$ cat config.mk
export PLATFORM = asap7
export DESIGN_NAME = mem_access_unit_flat
export DESIGN_NICKNAME = d
export VERILOG_FILES = /design/src/rtl/mem_access_unit_if.sv /design/src/rtl/mem_access_unit.sv /design/src/flat_wrapper.sv
export SDC_FILE = /design/constraint.sdc
export NUM_CORES = 1
export LEC_CHECK = 0
export ABC_CLOCK_PERIOD_IN_PS = 390
export BUFFER_PORTS_ARGS = -buffer_cell BUFx2_ASAP7_75t_R
export CAP_MARGIN = 30
export CORE_MARGIN = 0.75
export CORE_UTILIZATION = 58
export CORNER = BC
export CTS_CLUSTER_SIZE = 20
export DETAILED_ROUTE_END_ITERATION = 12
export PLACE_DENSITY_LB_ADDON = 0.1
export SKIP_CTS_REPAIR_TIMING = 1
export SYNTH_ARGS = -nofsm -noshare
export SYNTH_HDL_FRONTEND = slang
export SYNTH_SLANG_ARGS = --single-unit
$ cat constraint.sdc
# times in ps, capacitances in fF
create_clock -name clk -period 390 [get_ports clk]
set_input_delay 19.5 -clock clk [delete_from_list [all_inputs] [get_ports clk]]
set_output_delay 19.5 -clock clk [all_outputs]
set_load 5 [all_outputs]
$ cat src/rtl/mem_access_unit_if.sv
// ---------------------------------------------------------------------------
// mem_access_unit_if
// Word-wide memory bus between the memory access unit and a memory.
//   mem_req    : transfer request, held until the transfer is acknowledged
//   mem_we     : 1 = write, 0 = read
//   mem_addr   : word-aligned byte address ([1:0] = 2'b00)
//   mem_wdata  : full-word write data
//   mem_rdata  : full-word read data
//   mem_ack    : a transfer completes on a rising edge with mem_req && mem_ack
//   log_valid  : store-commit trace strobe, high on the edge a write commits
//   log_pc     : PC of the store being committed (valid with log_valid)
// Modports: master (the access unit), slave (the memory / trace observer).
// ---------------------------------------------------------------------------
interface mem_access_unit_if;
  logic        mem_req;
  logic        mem_we;
  logic [31:0] mem_addr;
  logic [31:0] mem_wdata;
  logic [31:0] mem_rdata;
  logic        mem_ack;
  logic        log_valid;
  logic [31:0] log_pc;

  modport master (
    output mem_req, mem_we, mem_addr, mem_wdata, log_valid, log_pc,
    input  mem_rdata, mem_ack
  );

  modport slave (
    input  mem_req, mem_we, mem_addr, mem_wdata, log_valid, log_pc,
    output mem_rdata, mem_ack
  );
endinterface

$ cat src/rtl/mem_access_unit.sv
// ---------------------------------------------------------------------------
// mem_access_unit
// Executes one CPU load/store at a time over a word-wide memory bus.
// Sub-word stores are done as read-modify-write; loads are lane-selected and
// sign/zero extended. Misaligned requests finish immediately with addr_err,
// transfers that wait more than TIMEOUT cycles are aborted with bus_err.
// Ports:
//   clk, reset      : clock, synchronous active-high reset
//   start           : request strobe, only sampled while idle
//   op              : 000 LW, 001 LH, 010 LHU, 011 LB, 100 LBU, 101 SW, 110 SH, 111 SB
//   addr/wdata/pc   : byte address, store data, issuing PC
//   busy            : request in progress
//   done            : one-cycle completion pulse
//   rdata           : extended load result (held until the next accepted start)
//   addr_err/bus_err: misaligned / timed-out request (held like rdata)
//   bus             : memory bus, master side
// ---------------------------------------------------------------------------
module mem_access_unit #(
  parameter int TIMEOUT = 255
) (
  input  logic                      clk,
  input  logic                      reset,
  input  logic                      start,
  input  logic [2:0]                op,
  input  logic [31:0]               addr,
  input  logic [31:0]               wdata,
  input  logic [31:0]               pc,
  output logic                      busy,
  output logic                      done,
  output logic [31:0]               rdata,
  output logic                      addr_err,
  output logic                      bus_err,
  mem_access_unit_if.master         bus
);

  typedef enum logic [2:0] {
    OP_LW  = 3'b000,
    OP_LH  = 3'b001,
    OP_LHU = 3'b010,
    OP_LB  = 3'b011,
    OP_LBU = 3'b100,
    OP_SW  = 3'b101,
    OP_SH  = 3'b110,
    OP_SB  = 3'b111
  } op_e;

  typedef enum logic [1:0] {
    IDLE  = 2'd0,
    READ  = 2'd1,
    WRITE = 2'd2,
    DONE  = 2'd3
  } state_e;

  // The counter never holds more than TIMEOUT-1 before the abort fires.
  localparam int CNT_W = (TIMEOUT < 2) ? 1 : $clog2(TIMEOUT + 1);

  function automatic logic misaligned(op_e o, logic [1:0] a);
    case (o)
      OP_LW, OP_SW:         misaligned = (a != 2'b00);
      OP_LH, OP_LHU, OP_SH: misaligned = a[0];
      default:              misaligned = 1'b0;
    endcase
  endfunction

  // Little-endian lane select: byte lane = a, half lane = a[1].
  function automatic logic [31:0] load_extend(op_e o, logic [1:0] a, logic [31:0] w);
    logic [7:0]  b;
    logic [15:0] h;
    b = w[{a, 3'b000} +: 8];
    h = a[1] ? w[31:16] : w[15:0];
    case (o)
      OP_LH:   load_extend = {{16{h[15]}}, h};
      OP_LHU:  load_extend = {16'h0000, h};
      OP_LB:   load_extend = {{24{b[7]}}, b};
      OP_LBU:  load_extend = {24'h000000, b};
      default: load_extend = w;
    endcase
  endfunction

  // Replace only the addressed lane of the word just read.
  function automatic logic [31:0] store_merge(op_e o, logic [1:0] a, logic [31:0] w,
                                              logic [31:0] d);
    store_merge = w;
    if (o == OP_SH) store_merge[{a[1], 4'b0000} +: 16] = d[15:0];
    else            store_merge[{a, 3'b000} +: 8]      = d[7:0];
  endfunction

  state_e           state_q,     state_d;
  op_e              op_q,        op_d;
  logic [31:0]      addr_q,      addr_d;
  logic [31:0]      wdata_q,     wdata_d;
  logic [31:0]      pc_q,        pc_d;
  logic [CNT_W-1:0] cnt_q,       cnt_d;
  logic             busy_q,      busy_d;
  logic             done_q,      done_d;
  logic [31:0]      rdata_q,     rdata_d;
  logic             addr_err_q,  addr_err_d;
  logic             bus_err_q,   bus_err_d;
  logic             mem_req_q,   mem_req_d;
  logic             mem_we_q,    mem_we_d;
  logic [31:0]      mem_addr_q,  mem_addr_d;
  logic [31:0]      mem_wdata_q, mem_wdata_d;

  op_e  op_in;
  logic timed_out;

  assign op_in     = op_e'(op);
  // This wait cycle would bring the counter to TIMEOUT: abort instead.
  assign timed_out = (32'(cnt_q) + 32'd1) >= 32'(TIMEOUT);

  // NOTE: every variable gets its hold value first so no path leaves it
  // unassigned, which would otherwise infer a latch.
  always_comb begin
    state_d     = state_q;
    op_d        = op_q;
    addr_d      = addr_q;
    wdata_d     = wdata_q;
    pc_d        = pc_q;
    cnt_d       = cnt_q;
    rdata_d     = rdata_q;
    addr_err_d  = addr_err_q;
    bus_err_d   = bus_err_q;
    mem_addr_d  = mem_addr_q;
    mem_wdata_d = mem_wdata_q;

    case (state_q)
      IDLE: begin
        if (start) begin
          op_d       = op_in;
          addr_d     = addr;
          wdata_d    = wdata;
          pc_d       = pc;
          cnt_d      = '0;
          rdata_d    = '0;
          addr_err_d = 1'b0;
          bus_err_d  = 1'b0;
          if (misaligned(op_in, addr[1:0])) begin
            state_d    = DONE;
            addr_err_d = 1'b1;
          end else begin
            mem_addr_d = {addr[31:2], 2'b00};
            if (op_in == OP_SW) begin
              state_d     = WRITE;
              mem_wdata_d = wdata;
            end else begin
              // Loads and sub-word stores both start with a read.
              state_d = READ;
            end
          end
        end
      end

      READ: begin
        if (bus.mem_ack) begin
          if (op_q == OP_SH || op_q == OP_SB) begin
            state_d     = WRITE;
            cnt_d       = '0;
            mem_wdata_d = store_merge(op_q, addr_q[1:0], bus.mem_rdata, wdata_q);
          end else begin
            state_d = DONE;
            rdata_d = load_extend(op_q, addr_q[1:0], bus.mem_rdata);
          end
        end else if (timed_out) begin
          state_d   = DONE;
          bus_err_d = 1'b1;
        end else begin
          cnt_d = cnt_q + CNT_W'(1);
        end
      end

      WRITE: begin
        if (bus.mem_ack) begin
          state_d = DONE;
        end else if (timed_out) begin
          state_d   = DONE;
          bus_err_d = 1'b1;
        end else begin
          cnt_d = cnt_q + CNT_W'(1);
        end
      end

      default: state_d = IDLE;
    endcase

    // Registered outputs follow the state being entered.
    busy_d    = (state_d != IDLE);
    done_d    = (state_d == DONE);
    mem_req_d = (state_d == READ) || (state_d == WRITE);
    mem_we_d  = (state_d == WRITE);
  end

  // NOTE: sequential state uses non-blocking assignments so every flop sees
  // the pre-edge values of the others.
  always_ff @(posedge clk) begin
    if (reset) begin
      state_q     <= IDLE;
      op_q        <= OP_LW;
      addr_q      <= '0;
      wdata_q     <= '0;
      pc_q        <= '0;
      cnt_q       <= '0;
      busy_q      <= 1'b0;
      done_q      <= 1'b0;
      rdata_q     <= '0;
      addr_err_q  <= 1'b0;
      bus_err_q   <= 1'b0;
      mem_req_q   <= 1'b0;
      mem_we_q    <= 1'b0;
      mem_addr_q  <= '0;
      mem_wdata_q <= '0;
    end else begin
      state_q     <= state_d;
      op_q        <= op_d;
      addr_q      <= addr_d;
      wdata_q     <= wdata_d;
      pc_q        <= pc_d;
      cnt_q       <= cnt_d;
      busy_q      <= busy_d;
      done_q      <= done_d;
      rdata_q     <= rdata_d;
      addr_err_q  <= addr_err_d;
      bus_err_q   <= bus_err_d;
      mem_req_q   <= mem_req_d;
      mem_we_q    <= mem_we_d;
      mem_addr_q  <= mem_addr_d;
      mem_wdata_q <= mem_wdata_d;
    end
  end

  assign busy          = busy_q;
  assign done          = done_q;
  assign rdata         = rdata_q;
  assign addr_err      = addr_err_q;
  assign bus_err       = bus_err_q;
  assign bus.mem_req   = mem_req_q;
  assign bus.mem_we    = mem_we_q;
  assign bus.mem_addr  = mem_addr_q;
  assign bus.mem_wdata = mem_wdata_q;

  // Store-commit trace: a write commits on its ack edge unless reset wins.
  assign bus.log_valid = (state_q == WRITE) && bus.mem_ack && !reset;
  assign bus.log_pc    = pc_q;

endmodule

$ cat src/flat_wrapper.sv
// flat-port wrapper written by rule: the top's interface ports become plain ports
module mem_access_unit_flat 
#(
  parameter int TIMEOUT = 255
)
  (clk, reset, start, op, addr, wdata, pc, busy, done, rdata, addr_err, bus_err, bus_mem_req, bus_mem_we, bus_mem_addr, bus_mem_wdata, bus_log_valid, bus_log_pc, bus_mem_rdata, bus_mem_ack);
  mem_access_unit_if bus_i ();
  input  logic clk;
  input  logic reset;
  input  logic start;
  input  logic [2:0] op;
  input  logic [31:0] addr;
  input  logic [31:0] wdata;
  input  logic [31:0] pc;
  output logic busy;
  output logic done;
  output logic [31:0] rdata;
  output logic addr_err;
  output logic bus_err;
  output wire logic [$bits(bus_i.mem_req)-1:0] bus_mem_req;
  output wire logic [$bits(bus_i.mem_we)-1:0] bus_mem_we;
  output wire logic [$bits(bus_i.mem_addr)-1:0] bus_mem_addr;
  output wire logic [$bits(bus_i.mem_wdata)-1:0] bus_mem_wdata;
  output wire logic [$bits(bus_i.log_valid)-1:0] bus_log_valid;
  output wire logic [$bits(bus_i.log_pc)-1:0] bus_log_pc;
  input wire logic [$bits(bus_i.mem_rdata)-1:0] bus_mem_rdata;
  input wire logic [$bits(bus_i.mem_ack)-1:0] bus_mem_ack;
  assign bus_mem_req = bus_i.mem_req;
  assign bus_mem_we = bus_i.mem_we;
  assign bus_mem_addr = bus_i.mem_addr;
  assign bus_mem_wdata = bus_i.mem_wdata;
  assign bus_log_valid = bus_i.log_valid;
  assign bus_log_pc = bus_i.log_pc;
  assign bus_i.mem_rdata = bus_mem_rdata;
  assign bus_i.mem_ack = bus_mem_ack;
  mem_access_unit #(.TIMEOUT(TIMEOUT)) u_core (.clk(clk), .reset(reset), .start(start), .op(op), .addr(addr), .wdata(wdata), .pc(pc), .busy(busy), .done(done), .rdata(rdata), .addr_err(addr_err), .bus_err(bus_err), .bus(bus_i));
endmodule
Word level (Yosys, flattened, before mapping). Cells that the tools add are included.

Flip-flop bits (word level): 163. Output and inout bits: 135. Bits of input ports: 135. Word-level logic and storage cells: 109.

Bitwise operators: 1. Muxes and demuxes: 37. Reduce and logical (&&, ||, !) cells: 21. Equal/unequal tests: 25. Shift-type cells: 5. $add $sub $neg: 4. Magnitude comparators: 1.

Operator list (number): $mux W32 (9); $pmux W32 S2 (2); $pmux W32 S4 (1); $bwmux W32 (2); $mux W8 (5); $ge A32 B8 Y1 const B (1); $shift A16 B7 Y32 const A (1); $shift A8 B7 Y32 const A (1); $shiftx A16 B7 Y32 (1); $shiftx A32 B6 Y8 (1); $shiftx A8 B7 Y32 (1); $pmux W8 S3 (1); $mux W16 (1); $eq A3 B3 Y1 const B (5); $neg A5 Y7 (2); $mux W2 (6); $ne A2 B2 Y1 const B (6); $reduce_and A4 Y1 (3); $add A8 B1 Y9 const B (1); $eq A3 B2 Y1 const B (3); $add A8 B1 Y8 const B (1); $reduce_bool A2 Y1 (4); $mux W1 (7); $eq A2 B2 Y1 const B (3); 18 further kinds (26).

Longest topological paths before layout. Gate-level depths: netlist (run 1).

Word-level depth: 10. Mapped depth: 9. Gate-level depth less buffers: 6.

Worst setup path after synthesis (run 1). OpenSTA, ideal clock, no wires.

Path type: reg-to-reg. Start point: register u_core.cnt_q[1]. End point: register u_core.mem_req_q (netlist: u_core.bus.mem_req). Data arrival time: 208.3 ps. Setup slack: 166.8 ps. Clock period less this slack: 223.2 ps. Setup time: 14.9 ps. Cell stages (with the launch flop): 8. Path buffers: 1. Required time: 375.1 ps. Path through: DFFHQNx1 OR4x1 OR4x1 BUFx3 AO21x1 OA211x2 XOR2x2 AND2x4.

Word-level cells in the longest chain between the ends: 7. Elaborated cells between the ends (all ways): 9. Classes of those cells: add/sub (1); order compare (1); eq/ne (2); mux (4); reduce/logical (1).

RTL lines: from (decl) (line mem_access_unit.sv:93) `logic [CNT_W-1:0] cnt_q, cnt_d;`; from (signal assigned) (line mem_access_unit.sv:217) `cnt_q <= cnt_d;`; $add A8 B1 Y9 * (line mem_access_unit.sv:109) `assign timed_out = (32'(cnt_q) + 32'd1) >= 32'(TIMEOUT);`; $ge A32 B8 Y1 * (line mem_access_unit.sv:109); $mux W2 * (line mem_access_unit.sv:163, mem_access_unit.sv:174); $mux W2, on equally long branches (line mem_access_unit.sv:172, mem_access_unit.sv:154); $pmux W2 S3 * (line mem_access_unit.sv:126) `case (state_q)`; $eq A2 B1 Y1 / $eq A2 B2 Y1 (equally long branches) (line mem_access_unit.sv:188) `mem_req_d = (state_d == READ) || (state_d == WRITE);`; $logic_or A1 B1 Y1 * (line mem_access_unit.sv:188); to (signal assigned) (line mem_access_unit.sv:223) `mem_req_q <= mem_req_d;`; to (decl) (line mem_access_unit.sv:99) `logic mem_req_q, mem_req_d;`.

Mark *: on every way between the ends. The rest lies on a longest branch, timed or not. A chain may end at the register's enable or synchronous reset.

Worst setup path in the final report (run 1).
Start point: register u_core.op_q[1]. End point: register u_core.mem_wdata_q[16] (netlist: u_core.bus.mem_wdata[16]).

Word-level cells in the longest chain between the ends: 5. Elaborated cells between the ends (all ways): 9. Classes of those cells: eq/ne (3); mux (4); reduce/logical (2).

RTL lines: from (decl) (line mem_access_unit.sv:89) `op_e op_q, op_d;`; from (signal assigned) (line mem_access_unit.sv:213) `op_q <= op_d;`; $eq A3 B3 Y1 (line mem_access_unit.sv:84, mem_access_unit.sv:155); $mux W32 (line mem_access_unit.sv:84) `if (o == OP_SH) store_merge[{a[1], 4'b0000} +: 16] = d[15:0];`; $mux W32 (line mem_access_unit.sv:155) `if (op_q == OP_SH || op_q == OP_SB) begin`; $mux W32 (line mem_access_unit.sv:154) `if (bus.mem_ack) begin`; $pmux W32 S2 (line mem_access_unit.sv:126); to (signal assigned) (line mem_access_unit.sv:226) `mem_wdata_q <= mem_wdata_d;`; to (decl) (line mem_access_unit.sv:102) `logic [31:0] mem_wdata_q, mem_wdata_d;`.

Parallel ways exist; a longest one is shown, timed or not. The select of a mux whose other input is x is not followed.

==> out/results.txt, run 1 <==
The flow ran to the end, but the final reports show violations. The checks that failed: negative hold slack. Main combinational cell family by area after synthesis: compound AO/OA/AOI/OAI gates.

After detailed routing, the wire length on M2 is 1.073 mm. Counting flops and latches in the post-synthesis netlist gives 163. The fraction of the mapped netlist area in compound gates was 34.14%. For this design the static power due to leakage is 101.2 nW. Xor/xnor cell area share of the yosys netlist: 1.071%. The repair_antennas step left the layout with diodes totalling 0.

The origin of the worst setup path is u_core.op_q[1]$_SDFFE_PP0P_. The clock slew at the register clock pins of the worst setup and hold paths is 14 ps, and the depth of the CTS H-tree is 4. The mapped netlist covers 119.8 um2.

The growth of design area from synthesis to finish is 35.26%, and the floorplan die width is 15.87 um. Share of cells above drive strength 1: 57.78%. Number of DRC violations after detailed-routing iteration 0: 326.

The worst setup path is of the reg2reg kind. For this run, design rule violations remaining after detail routing come to 0. The tools report the root buffer selected by CTS as BUFx4. The startpoint identified for the worst register-to-register timing path is u_core.op_q[1]$_SDFFE_PP0P_. Detailed placement finished with a half-perimeter wire length of 2.115 mm. Entering global routing, the biggest net connects 139 pins.

The total overflow left after global routing is 0. The kind of cell with the highest combined delay along the critical path is compound AO/OA/AOI/OAI gates. The fraction of synthesized cell area taken by the top area cell type came out at 39.69%. At the end of routability-driven placement, the weighted congestion stood at 0.5802.

The effective utilization at floorplan is 59.61%, and the maximum achievable frequency is 3372 MHz. The most common cell type on the critical path is AO21x1. The per-instance average area after synthesis came out at 0.1255 um2.

Input and output buffers added on the ports amount to 267. Leaving out fill and tap cells, the most frequent cells in the layout are BUFx2, DFFHQNx1, INVx1. The detailed router used layers up to and including M5. The headroom to the max-slew limit was 29.72%; the fraction of registers with async set or reset after synthesis was 0%. For this run, the total global-route usage over all layers was measured as 13.68%.

Highest fanout seen on the critical path: 18. The worst-case register-to-register setup slack came out at 93 ps. The most area-hungry cell type in the Yosys netlist was DFFHQNx1. The number of sinks driven by the clock tree is 163, and the number of library cell types mapped by synthesis is 37. The total negative setup slack is 0 ps, and the number of pins exceeding their max-slew limit in the final report is 0.

The first TritonRoute pass finished after 4 iterations. The total number of vias was 11240. The adder-cell share of the synthesized area is 0.1096%.

The die is 15.87 um tall. Dividing the detail-routed wire length by the instance count gives 2.193 um. The share of the clock period used by the worst path works out to 76.05%. After floorplanning, the core was divided into 52 placement rows.

The worst path buffer plus inverter count was 1; the count of warnings emitted by yosys was 1. The largest single stage delay on the critical path is 66 ps. Walking the worst path, the cells encountered are NOR2x2 > AO21x1 > NAND2x2 > OAI21x1 > AO21x1 > AO32x1 > BUFx2.

The clock period minus final worst setup slack is 296.6 ps, and the total die area is 251.8 um2. The first global-routing pass estimated 4.382 mm of wire. The tool flagged a number of max-cap violations equal to 0.

The routed design uses 1.691 mm of M3 wire. The via count of the first global-routing pass came out at 8939. The clock arrives with 3.739 ps of skew.

Via-per-instance ratio: 7.280. STA classifies the critical path startpoint as a flip-flop. Clock tree synthesis inserted a total of 17 buffers.

The simple logic cell fraction of the synthesized area is 14.28%. The longest clock path from root to sink contains 2 buffers. The run gives 40 as the count of endpoints failing hold in the final timing report. STA puts the critical path data required time at 449 ps. The run gives 5319 uV as the peak ir drop on the vdd network. Setup repair after global routing left no endpoint under its margin. The worst hold path begins at bus_mem_rdata[11].

The tools report the post-route core utilization as 80.62%. The master of the slowest instance on the critical path is DFFHQNx1. The worst setup path is captured at a flip-flop. TritonCTS built the clock tree. The worst-margin pin slew is 224.9 ps.

For this design the top-level I/O count stands at 270. The library cell used most frequently in the layout, excluding fill and tap cells, is BUFx2. The final-layout worst hold slack came out at -11.72 ps. Yosys attributes the largest share of cell area to DFFHQNx1, OA211x2, AO21x1, INVx1, BUFx2.

The total wirelength of the detailed-routed design is 3.386 mm, and the final net count is 1562. The run gives 62 ps as the later-pin clock latency in the skew report. In the synthesized netlist the dominant register cell turns out to be DFFHQNx1.

After detailed placement, the design holds a cell count of 1254. For the cell count after synthesis, the log shows 954. The post-route non-filler standard cell count is 1544, and the power per unit of standard cell area is 12980 nW/um2. The logs give 0 for the antenna violation net count after detailed routing and 355 ps for the worst path arrival time. The path class of the tightest hold or removal check is in2reg.

The region available for standard cell placement spans 200.9 um2. After synthesis, flip-flops and latches occupy 39.69% of the total area. Setup violations remaining at the end of the flow were counted as 0.

The completed layout was analyzed and its total power is 2.102 mW. The M4 layer wire length in the routed design was 461 um.
## sequential cells by signal, indices dropped and copies added, names as in the netlist, 2 cells and up
signal and flops:
u_core.bus.log_pc 32, u_core.bus.mem_wdata 32, u_core.rdata 32, u_core.bus.mem_addr 30, u_core.wdata_q 16, u_core.cnt_q 8, u_core.op_q 3, u_core.addr_q 2
u_core.state_q 2
## cell usage after synthesis, types with 24 or more instances
| cell type | number |
|---|---|
| DFFHQNx1 | 163 |
| NAND2x1 | 54 |
| INVx1 | 150 |
| OA211x2 | 122 |
| BUFx2 | 73 |
| OR2x2 | 57 |
| AO32x1 | 24 |
| AND2x2 | 33 |
| AO21x1 | 85 |
| AO221x1 | 29 |
| OA21x2 | 29 |
| AOI21x1 | 25 |
## final timing paths
kind,endpoint,cells past startpoint
worst max register to register,u_core.bus.mem_wdata[16]$_SDFFE_PP0P_,7
worst min register to register,u_core.rdata[14]$_SDFFE_PP0P_,2
worst min-delay path,u_core.rdata[11]$_SDFFE_PP0P_,4
worst max-delay path,u_core.bus.mem_wdata[16]$_SDFFE_PP0P_,7
## cells by family (layout without fill, tap and decap cells)
logic type / Yosys count / count (layout)
xor+xnor: 8 / 8
flops: 163 / 163
simple gates: 190 / 190
other cells: 1 / 2
fa+ha+maj: 1 / 1
buf+inv: 232 / 717
compound gates: 359 / 359
## area by class of cell
type | instances | area [um2]
Fill cell | 922 | 38.93
Tie cell | 2 | 0.08748
Multi-Input combinational cell | 558 | 59.46
Clock inverter | 13 | 2.245
Clock buffer | 19 | 3.878
Tap cell | 104 | 3.033
Sequential cell | 163 | 47.53
Inverter | 151 | 6.634
Timing Repair Buffer | 534 | 39.12
## worst register-to-register path: stages (launching register included)
cell      delay, ps
DFFHQNx1         66
NOR2x2           37
AO21x1           67
NAND2x2          53
OAI21x1          16
AO21x1           19
AO32x1           22
BUFx2            14
## through the flow
step                      hold slack, ps  worst slack, ps  area, um2
final                             -11.72            93.41      162.0
after global routing              -12.35            84.75      162.0
after CTS                         -25.84            115.0      143.2
after detailed placement           42.01            109.6      137.1
after global placement             41.82            111.9      137.1
after floorplan                    30.58            166.8      119.8
## routing by layer
layer	vias to the layer above	global-route usage [%]
M6	0	0
M7	-	0
M5	0	4.151
M4	199	5.723
M1	4248	-
M3	987	26.48
M2	5806	30.84
## power breakdown
| group | internal, mW | switching [mW] |
|---|---|---|
| combinational | 0.344 | 0.382 |
| clock | 0.307 | 0.288 |
| sequential | 0.735 | 0.0458 |
No activity file was read; power rests on OpenSTA's default activity.
==> run 2: changes to the inputs <==
- ABC_AREA: not set -> 1
- ABC_CLOCK_PERIOD_IN_PS: 390 -> 260
- CORE_UTILIZATION: 58 -> 50
- clock period: 390 -> 260 ps (I/O delays scaled with it)
==> out/results.txt, run 2 <==
The number of detailed-routing iterations run before antenna repair was 4; the average wire length per cell after detail routing was 1.958 um. The logs give 0 for the overall overflow remaining after global route and 79 for the largest net degree at the start of global routing. The synthesized netlist occupies a cell area of 141.7 um2. The count of maximum capacitance violations came out at 0. The later pin in the worst-skew pair is clocked with a latency of 65 ps. The run gives 50.39% as the effective utilization at floorplan. The number of rows created at floorplan came out at 62. The final worst setup slack was 11.97 ps. Across every metal layer, demand over resource in global routing totals 11.95%. The highest fanout seen on the critical path is 24. After the flow finishes, the layout carries non-filler instances totaling 1898. The top cell types in the final layout, fill and taps aside, are BUFx2, INVx1, DFFHQNx1.

TritonCTS built the clock tree. The fraction of synthesized cell area taken by the top area cell type works out to 33.55%. Summed over all instances, the cell type with the most area after synthesis is DFFHQNx1. The die covers 336.1 um2. The number of cells on the worst reg-to-reg path is 10. Across the whole layout, storage elements account for 47.55 um2. The run gives 33 as the number of library cell types mapped by synthesis.

The static leakage was 115.6 nW; the diode insertion count for antenna repair was 0. Hold path startpoint: bus_mem_rdata[29]. The startpoint identified for the worst register-to-register timing path is u_core.op_q[2]$_SDFFE_PP0P_. The run gives 1 as the count of warnings emitted by yosys. In the synthesized netlist, the cells that appear most often are INVx1, DFFHQNx1, NAND2x1, OA21x2, AO21x1.

In this run the vertical extent of the chip is 18.33 um. For this run, the share of the core covered by cells in the final layout is 67.99%. The number of buffer cells added on primary ports was 267; the number of pins exceeding their max-slew limit in the final report was 0.

The number of sinks driven by the clock tree is 163. Summing all multi-input logic gate instances after layout gives 78.35 um2. The logs give 5.190 mm for the global-route wire length before repair and 0 for the final routed DRC violation total. The share of the Yosys chip area taken by registers is 33.55%. The final layout contains routed wiring with a total length of 3.716 mm. The antenna violation net count after detailed routing was 0; the standard cell core area was 281.1 um2.

Counting every instance in the synthesized netlist gives 1215. Across all layers, the routed design uses 12577 vias. The logs give 261 for the number of DRC violations after detailed-routing iteration 0 and 40.16% for the headroom to the max-slew limit. The flip-flop cell with the highest count after synthesis is DFFHQNx1.

The root buffer selected by CTS is BUFx4. The fraction of registers with async set or reset after synthesis is 0%. The worst hold path belongs to the class in2reg. The commonest non-fill, non-tap cell in the layout was BUFx2. In the routed layout, each cell is associated on average with a via count of 6.626.

The share of the clock period used by the worst path works out to 95.40%. STA classifies the critical path startpoint as a flip-flop. The run gives 0.5679 as the routability congestion estimate. The H-tree generated during clock tree synthesis spans 4 levels.

The peak ir drop on the vdd network came out at 6289 uV. Setup violations remaining at the end of the flow were counted as 0. At the worst endpoint, the required time is 313 ps.

The HPWL after detailed placement is 2.478 mm. Sorting the synthesized cells by area gives the leading types as DFFHQNx1, OA21x2, NAND2x1, AO21x1, NOR2x1. The area of placed instances is 161.3 um2. Origin of the worst setup path: u_core.op_q[2]$_SDFFE_PP0P_. The number of placed instances, taps included, is 1550.

The TritonCTS buffer count was 17. For the count of boundary I/O pins, the log shows 270. Data arrives at the worst endpoint at 301 ps.

The tools report the count of endpoints failing hold in the final timing report as 43. The layout has 1504 filler cells. The run finished, with violations left. The leading cell type by number of instances after synthesis was INVx1. Total power for the finished layout comes to 4.002 mW.

The setup path with the least slack is of type reg2reg. Timing analysis after detailed placement gives a worst setup slack of 28.50 ps. The final-layout worst hold slack was -13.21 ps. The final reports fail on negative hold slack.

The clock period minus final worst setup slack works out to 248.0 ps. For the final routed database, the setup TNS stands at 0 ps. The share of cells above drive strength 1 works out to 50.06%. STA classifies the critical path endpoint as a flip-flop. Clock slew at the register clock pins of the worst setup and hold paths: 14 ps. The power per unit of standard cell area works out to 20940 nW/um2. Setup repair after global routing left no endpoint under its margin.

For the final instance area, the log shows 191.1 um2. The run gives 5.356 ps as the final worst clock skew. The growth of design area from synthesis to finish came out at 34.92%. From left edge to right edge, the die measures 18.33 um.

Timing would allow up to 4032 MHz. At the end of the flow, the number of nets in the layout was 1897. Per-instance average area after synthesis: 0.1166 um2. The via count of the first global-routing pass was 10237; the worst-margin pin slew was 191.5 ps. Synthesis inferred 163 register bits. No sink is reached through more buffers than the 2 on the longest clock path. The worst hold path passes through 4 cells.
[run 2: final timing paths]
path | slack (ps) | to
max | 12 | u_core.bus.mem_wdata[23]$_SDFFE_PP0P_
max reg2reg | 12 | u_core.bus.mem_wdata[23]$_SDFFE_PP0P_
min reg2reg | 40 | u_core.wdata_q[13]$_SDFFE_PP0P_
min | -13 | u_core.rdata[29]$_SDFFE_PP0P_
[run 2: power breakdown]
group	switching (mW)	leakage, nW	internal, mW
sequential	0.0974	26.6	1.19
clock	0.440	5.35	0.527
combinational	0.973	83.7	0.771
total	1.51	116	2.49
[run 2: area by class of cell]
class	instances	area share [%]
sequential	163	24.88
tie	2	0.04577
timing repair buffer	614	23.95
multi-input combinational	761	40.99
clock buffer	20	2.342
tap	124	1.892
inverter	203	4.707
clock inverter	11	1.190
[run 2: logic make-up (layout without fill, tap and decap cells)]
family / count (synthesis) / count (layout) / share of synthesized area [%]
AO/OA/AOI/OAI: 450 / 450 / 35.00
AND/OR/NAND/NOR: 309 / 309 / 20.03
buffers and inverters: 290 / 848 / 11.15
flip-flops: 163 / 163 / 33.55
XOR/XNOR: 2 / 2 / 0.2367
other: 1 / 2 / 0.03088
[run 2: routing by layer]
| layer | vias up | wire length (um) | track usage (%) |
|---|---|---|---|
| M4 | 155 | 415 | 5.415 |
| M7 | - | 0 | 0 |
| M6 | 0 | 0 | 0 |
| M3 | 816 | 1805 | 22.55 |
| M1 | 5050 | - | - |
| M5 | 0 | 97 | 2.819 |
| M2 | 6556 | 1398 | 27.83 |
[run 2: worst max-delay path, cell delays in order (launching register included)]
cell      delay [ps]
DFFHQNx1          48
NOR2x1            22
AND2x2            19
INVx1             20
BUFx6f            25
OA211x2           34
NOR2x1            10
AOI211x1          10
BUFx2             21
NOR2x1             7
BUFx2             13
==> run 3: changes to the inputs <==
- ABC_AREA: 1 -> not set
- CORE_UTILIZATION: 50 -> 48
==> out/results.txt, run 3 (synthesis results as in run 1) <==
The power dissipated by switching net loads is 1.074 mW. The first global-routing pass estimated 4.615 mm of wire. Routability-driven placement finished with a final weighted congestion of 0.5708. STA classifies the critical path endpoint as a flip-flop.

Setup repair after global routing left no endpoint under its margin. Pin placement for this block handled 270 I/O pins. The final reports fail on negative hold slack. Cells with a size suffix above 1 make up 58.62% of the layout. The peak ir drop on the vdd network is 6962 uV, and the number of buffer cells added on primary ports is 267. The tools report the M3 layer wire length in the routed design as 1.613 mm. The flow ran to the end, but the final reports show violations. The tools report the number of filler instances in the final layout as 1354.

For the number of rows created at floorplan, the log shows 58. The category of the critical setup timing path was reg2reg. The tools report the static leakage as 104.1 nW. The critical path required time is 318 ps. The run gives 1590 as the final net count. Clock tree synthesis inserted a total of 17 buffers. The first TritonRoute pass finished after 5 iterations. The worst-margin pin slew works out to 114.6 ps. On the final layout, the worst clock skew is 3.863 ps.

Count of maximum capacitance violations: 0. The worst pin sits at a relative slew slack of 64.19%. The detailed placement HPWL came out at 2.265 mm. For the number of sinks driven by the clock tree, the log shows 163.

At the placement stage, the worst setup path has a slack of 30.34 ps. The later-pin clock latency in the skew report was 63 ps. TritonCTS built the clock tree. From bottom edge to top edge, the die measures 17.30 um.

No sink is reached through more buffers than the 2 on the longest clock path. The clock network burns 29.2% of the power. The wire length the detailed router placed on M2 was 1.150 mm; the floorplan die width was 17.30 um. In the final layout, the multi-input gates occupy 59.47 um2.

The clock period minus final worst setup slack was 248.6 ps. For the total die area, the log shows 299.1 um2. Once layout is complete, the utilization of the core stands at 66.91%. The logs give 4 for the depth of the CTS H-tree and 2.139 mW for the cell-internal power. In this run the remaining antenna-violating nets after routing total 0.

For the number of pins exceeding their max-slew limit in the final report, the log shows 0. Detailed routing placed a total of 439 um of wire on M4. The total wirelength of the detailed-routed design is 3.315 mm, and the total number of vias is 11062.

The top cell types in the final layout, fill and taps aside, are BUFx2, DFFHQNx1, INVx1. The run gives 0 as the overall overflow remaining after global route. The portion of total power attributed to sequential cells was 36.2%. The final worst setup slack is 11.37 ps, and the standard cell core area is 246.9 um2. In the final layout, flip-flops and latches occupy 47.53 um2.

Clock-pin slew was measured on the worst setup and hold paths at 13 ps. Data arrives at the worst endpoint at 307 ps. After detailed routing, the average wire length per cell comes to 2.094 um. The count of endpoints failing hold in the final timing report is 55. The via-per-instance ratio works out to 6.988. The nature of the critical path startpoint was a flip-flop. Entering global routing, the biggest net connects 50 pins.

After detailed routing, the number of remaining DRC violations is 0. Routed signal wires occupy layers up through M5. In this run the power density over the cells is 19450 nW/um2.

After routing, the total negative slack on setup checks comes to 0 ps. The path class of the lowest-slack min-delay path was in2reg. Combinational group share of total power: 34.6%. Setup violations remaining at the end of the flow were counted as 0. Across every metal layer, demand over resource in global routing totals 12.04%. Relative to the synthesized area, the layout overhead comes to 37.96%. The via count of the first global-routing pass is 8996, and the maximum achievable frequency is 4022 MHz.

The number of antenna diodes in the final layout is 0. In this run, the number of DRC markers left after iteration 0 of detailed routing was 280. Leaving out fill and tap cells, the most frequent cell in the layout is BUFx2.

The final-layout worst hold slack is -18.67 ps. The root buffer selected by CTS is BUFx4. Net switching is 33.42% of the power. The highest fanout seen on the critical path was 10. The overall power consumption was 3.213 mW; the effective utilization at floorplan was 48.50%. After layout, the worst path uses 95.63% of the clock period.
==> run 3: final timing paths <==
check | from | endpoint | slack, ps | depth (start not counted)
setup / recovery | u_core.op_q[2]$_SDFFE_PP0P_ | u_core.rdata[12]$_SDFFE_PP0P_ | 11 | 9
hold / removal | bus_mem_rdata[15] | u_core.rdata[15]$_SDFFE_PP0P_ | -19 | 4
setup reg to reg | u_core.op_q[2]$_SDFFE_PP0P_ | u_core.rdata[12]$_SDFFE_PP0P_ | 11 | 9
hold reg to reg | u_core.rdata[14]$_SDFFE_PP0P_ | u_core.rdata[14]$_SDFFE_PP0P_ | 45 | 2
==> run 3: layout make-up <==
class | instances | area share, %
tie | 2 | 0.05295
inverter | 151 | 4.015
clock inverter | 11 | 1.403
multi-input combinational | 558 | 36.00
sequential | 163 | 28.77
clock buffer | 20 | 2.586
timing repair buffer | 562 | 25.13
tap | 116 | 2.047
==> run 3: worst max-delay path: stages, from the launching register on <==
cell	delay, ps
DFFHQNx1	44
BUFx3	24
INVx1	18
XNOR2x2	38
BUFx3	25
AO21x1	24
AO221x1	22
BUFx2	13
AO22x1	18
BUFx2	14
==> run 3: per-stage QoR <==
step	instances	hold WS (ps)	area, um2
final	1583	-18.67	165.2
after global routing	1583	-19.33	165.2
after CTS	1318	-33.56	145.9
after detailed placement	1287	35.46	139.3
after global placement	1287	35.34	139.3
after floorplan	955	24.08	119.8
==> run 3: routing by layer <==
metal / up-vias / GRT usage (%)
M7: - / 0
M6: 0 / 0
M5: 0 / 4.295
M4: 179 / 4.546
M3: 850 / 22.09
M2: 5730 / 28.38
M1: 4303 / -
==> run 3: power groups by stage <==
stage / combinational [mW] / sequential, mW / clock, mW
final: 1.11 / 1.16 / 0.939
after global placement: 0.973 / 1.19 / 0
after detailed placement: 0.975 / 1.19 / 0
after global routing: 1.15 / 1.17 / 0.972
after CTS: 0.979 / 1.16 / 0.942
after floorplan: 0.790 / 1.18 / 0
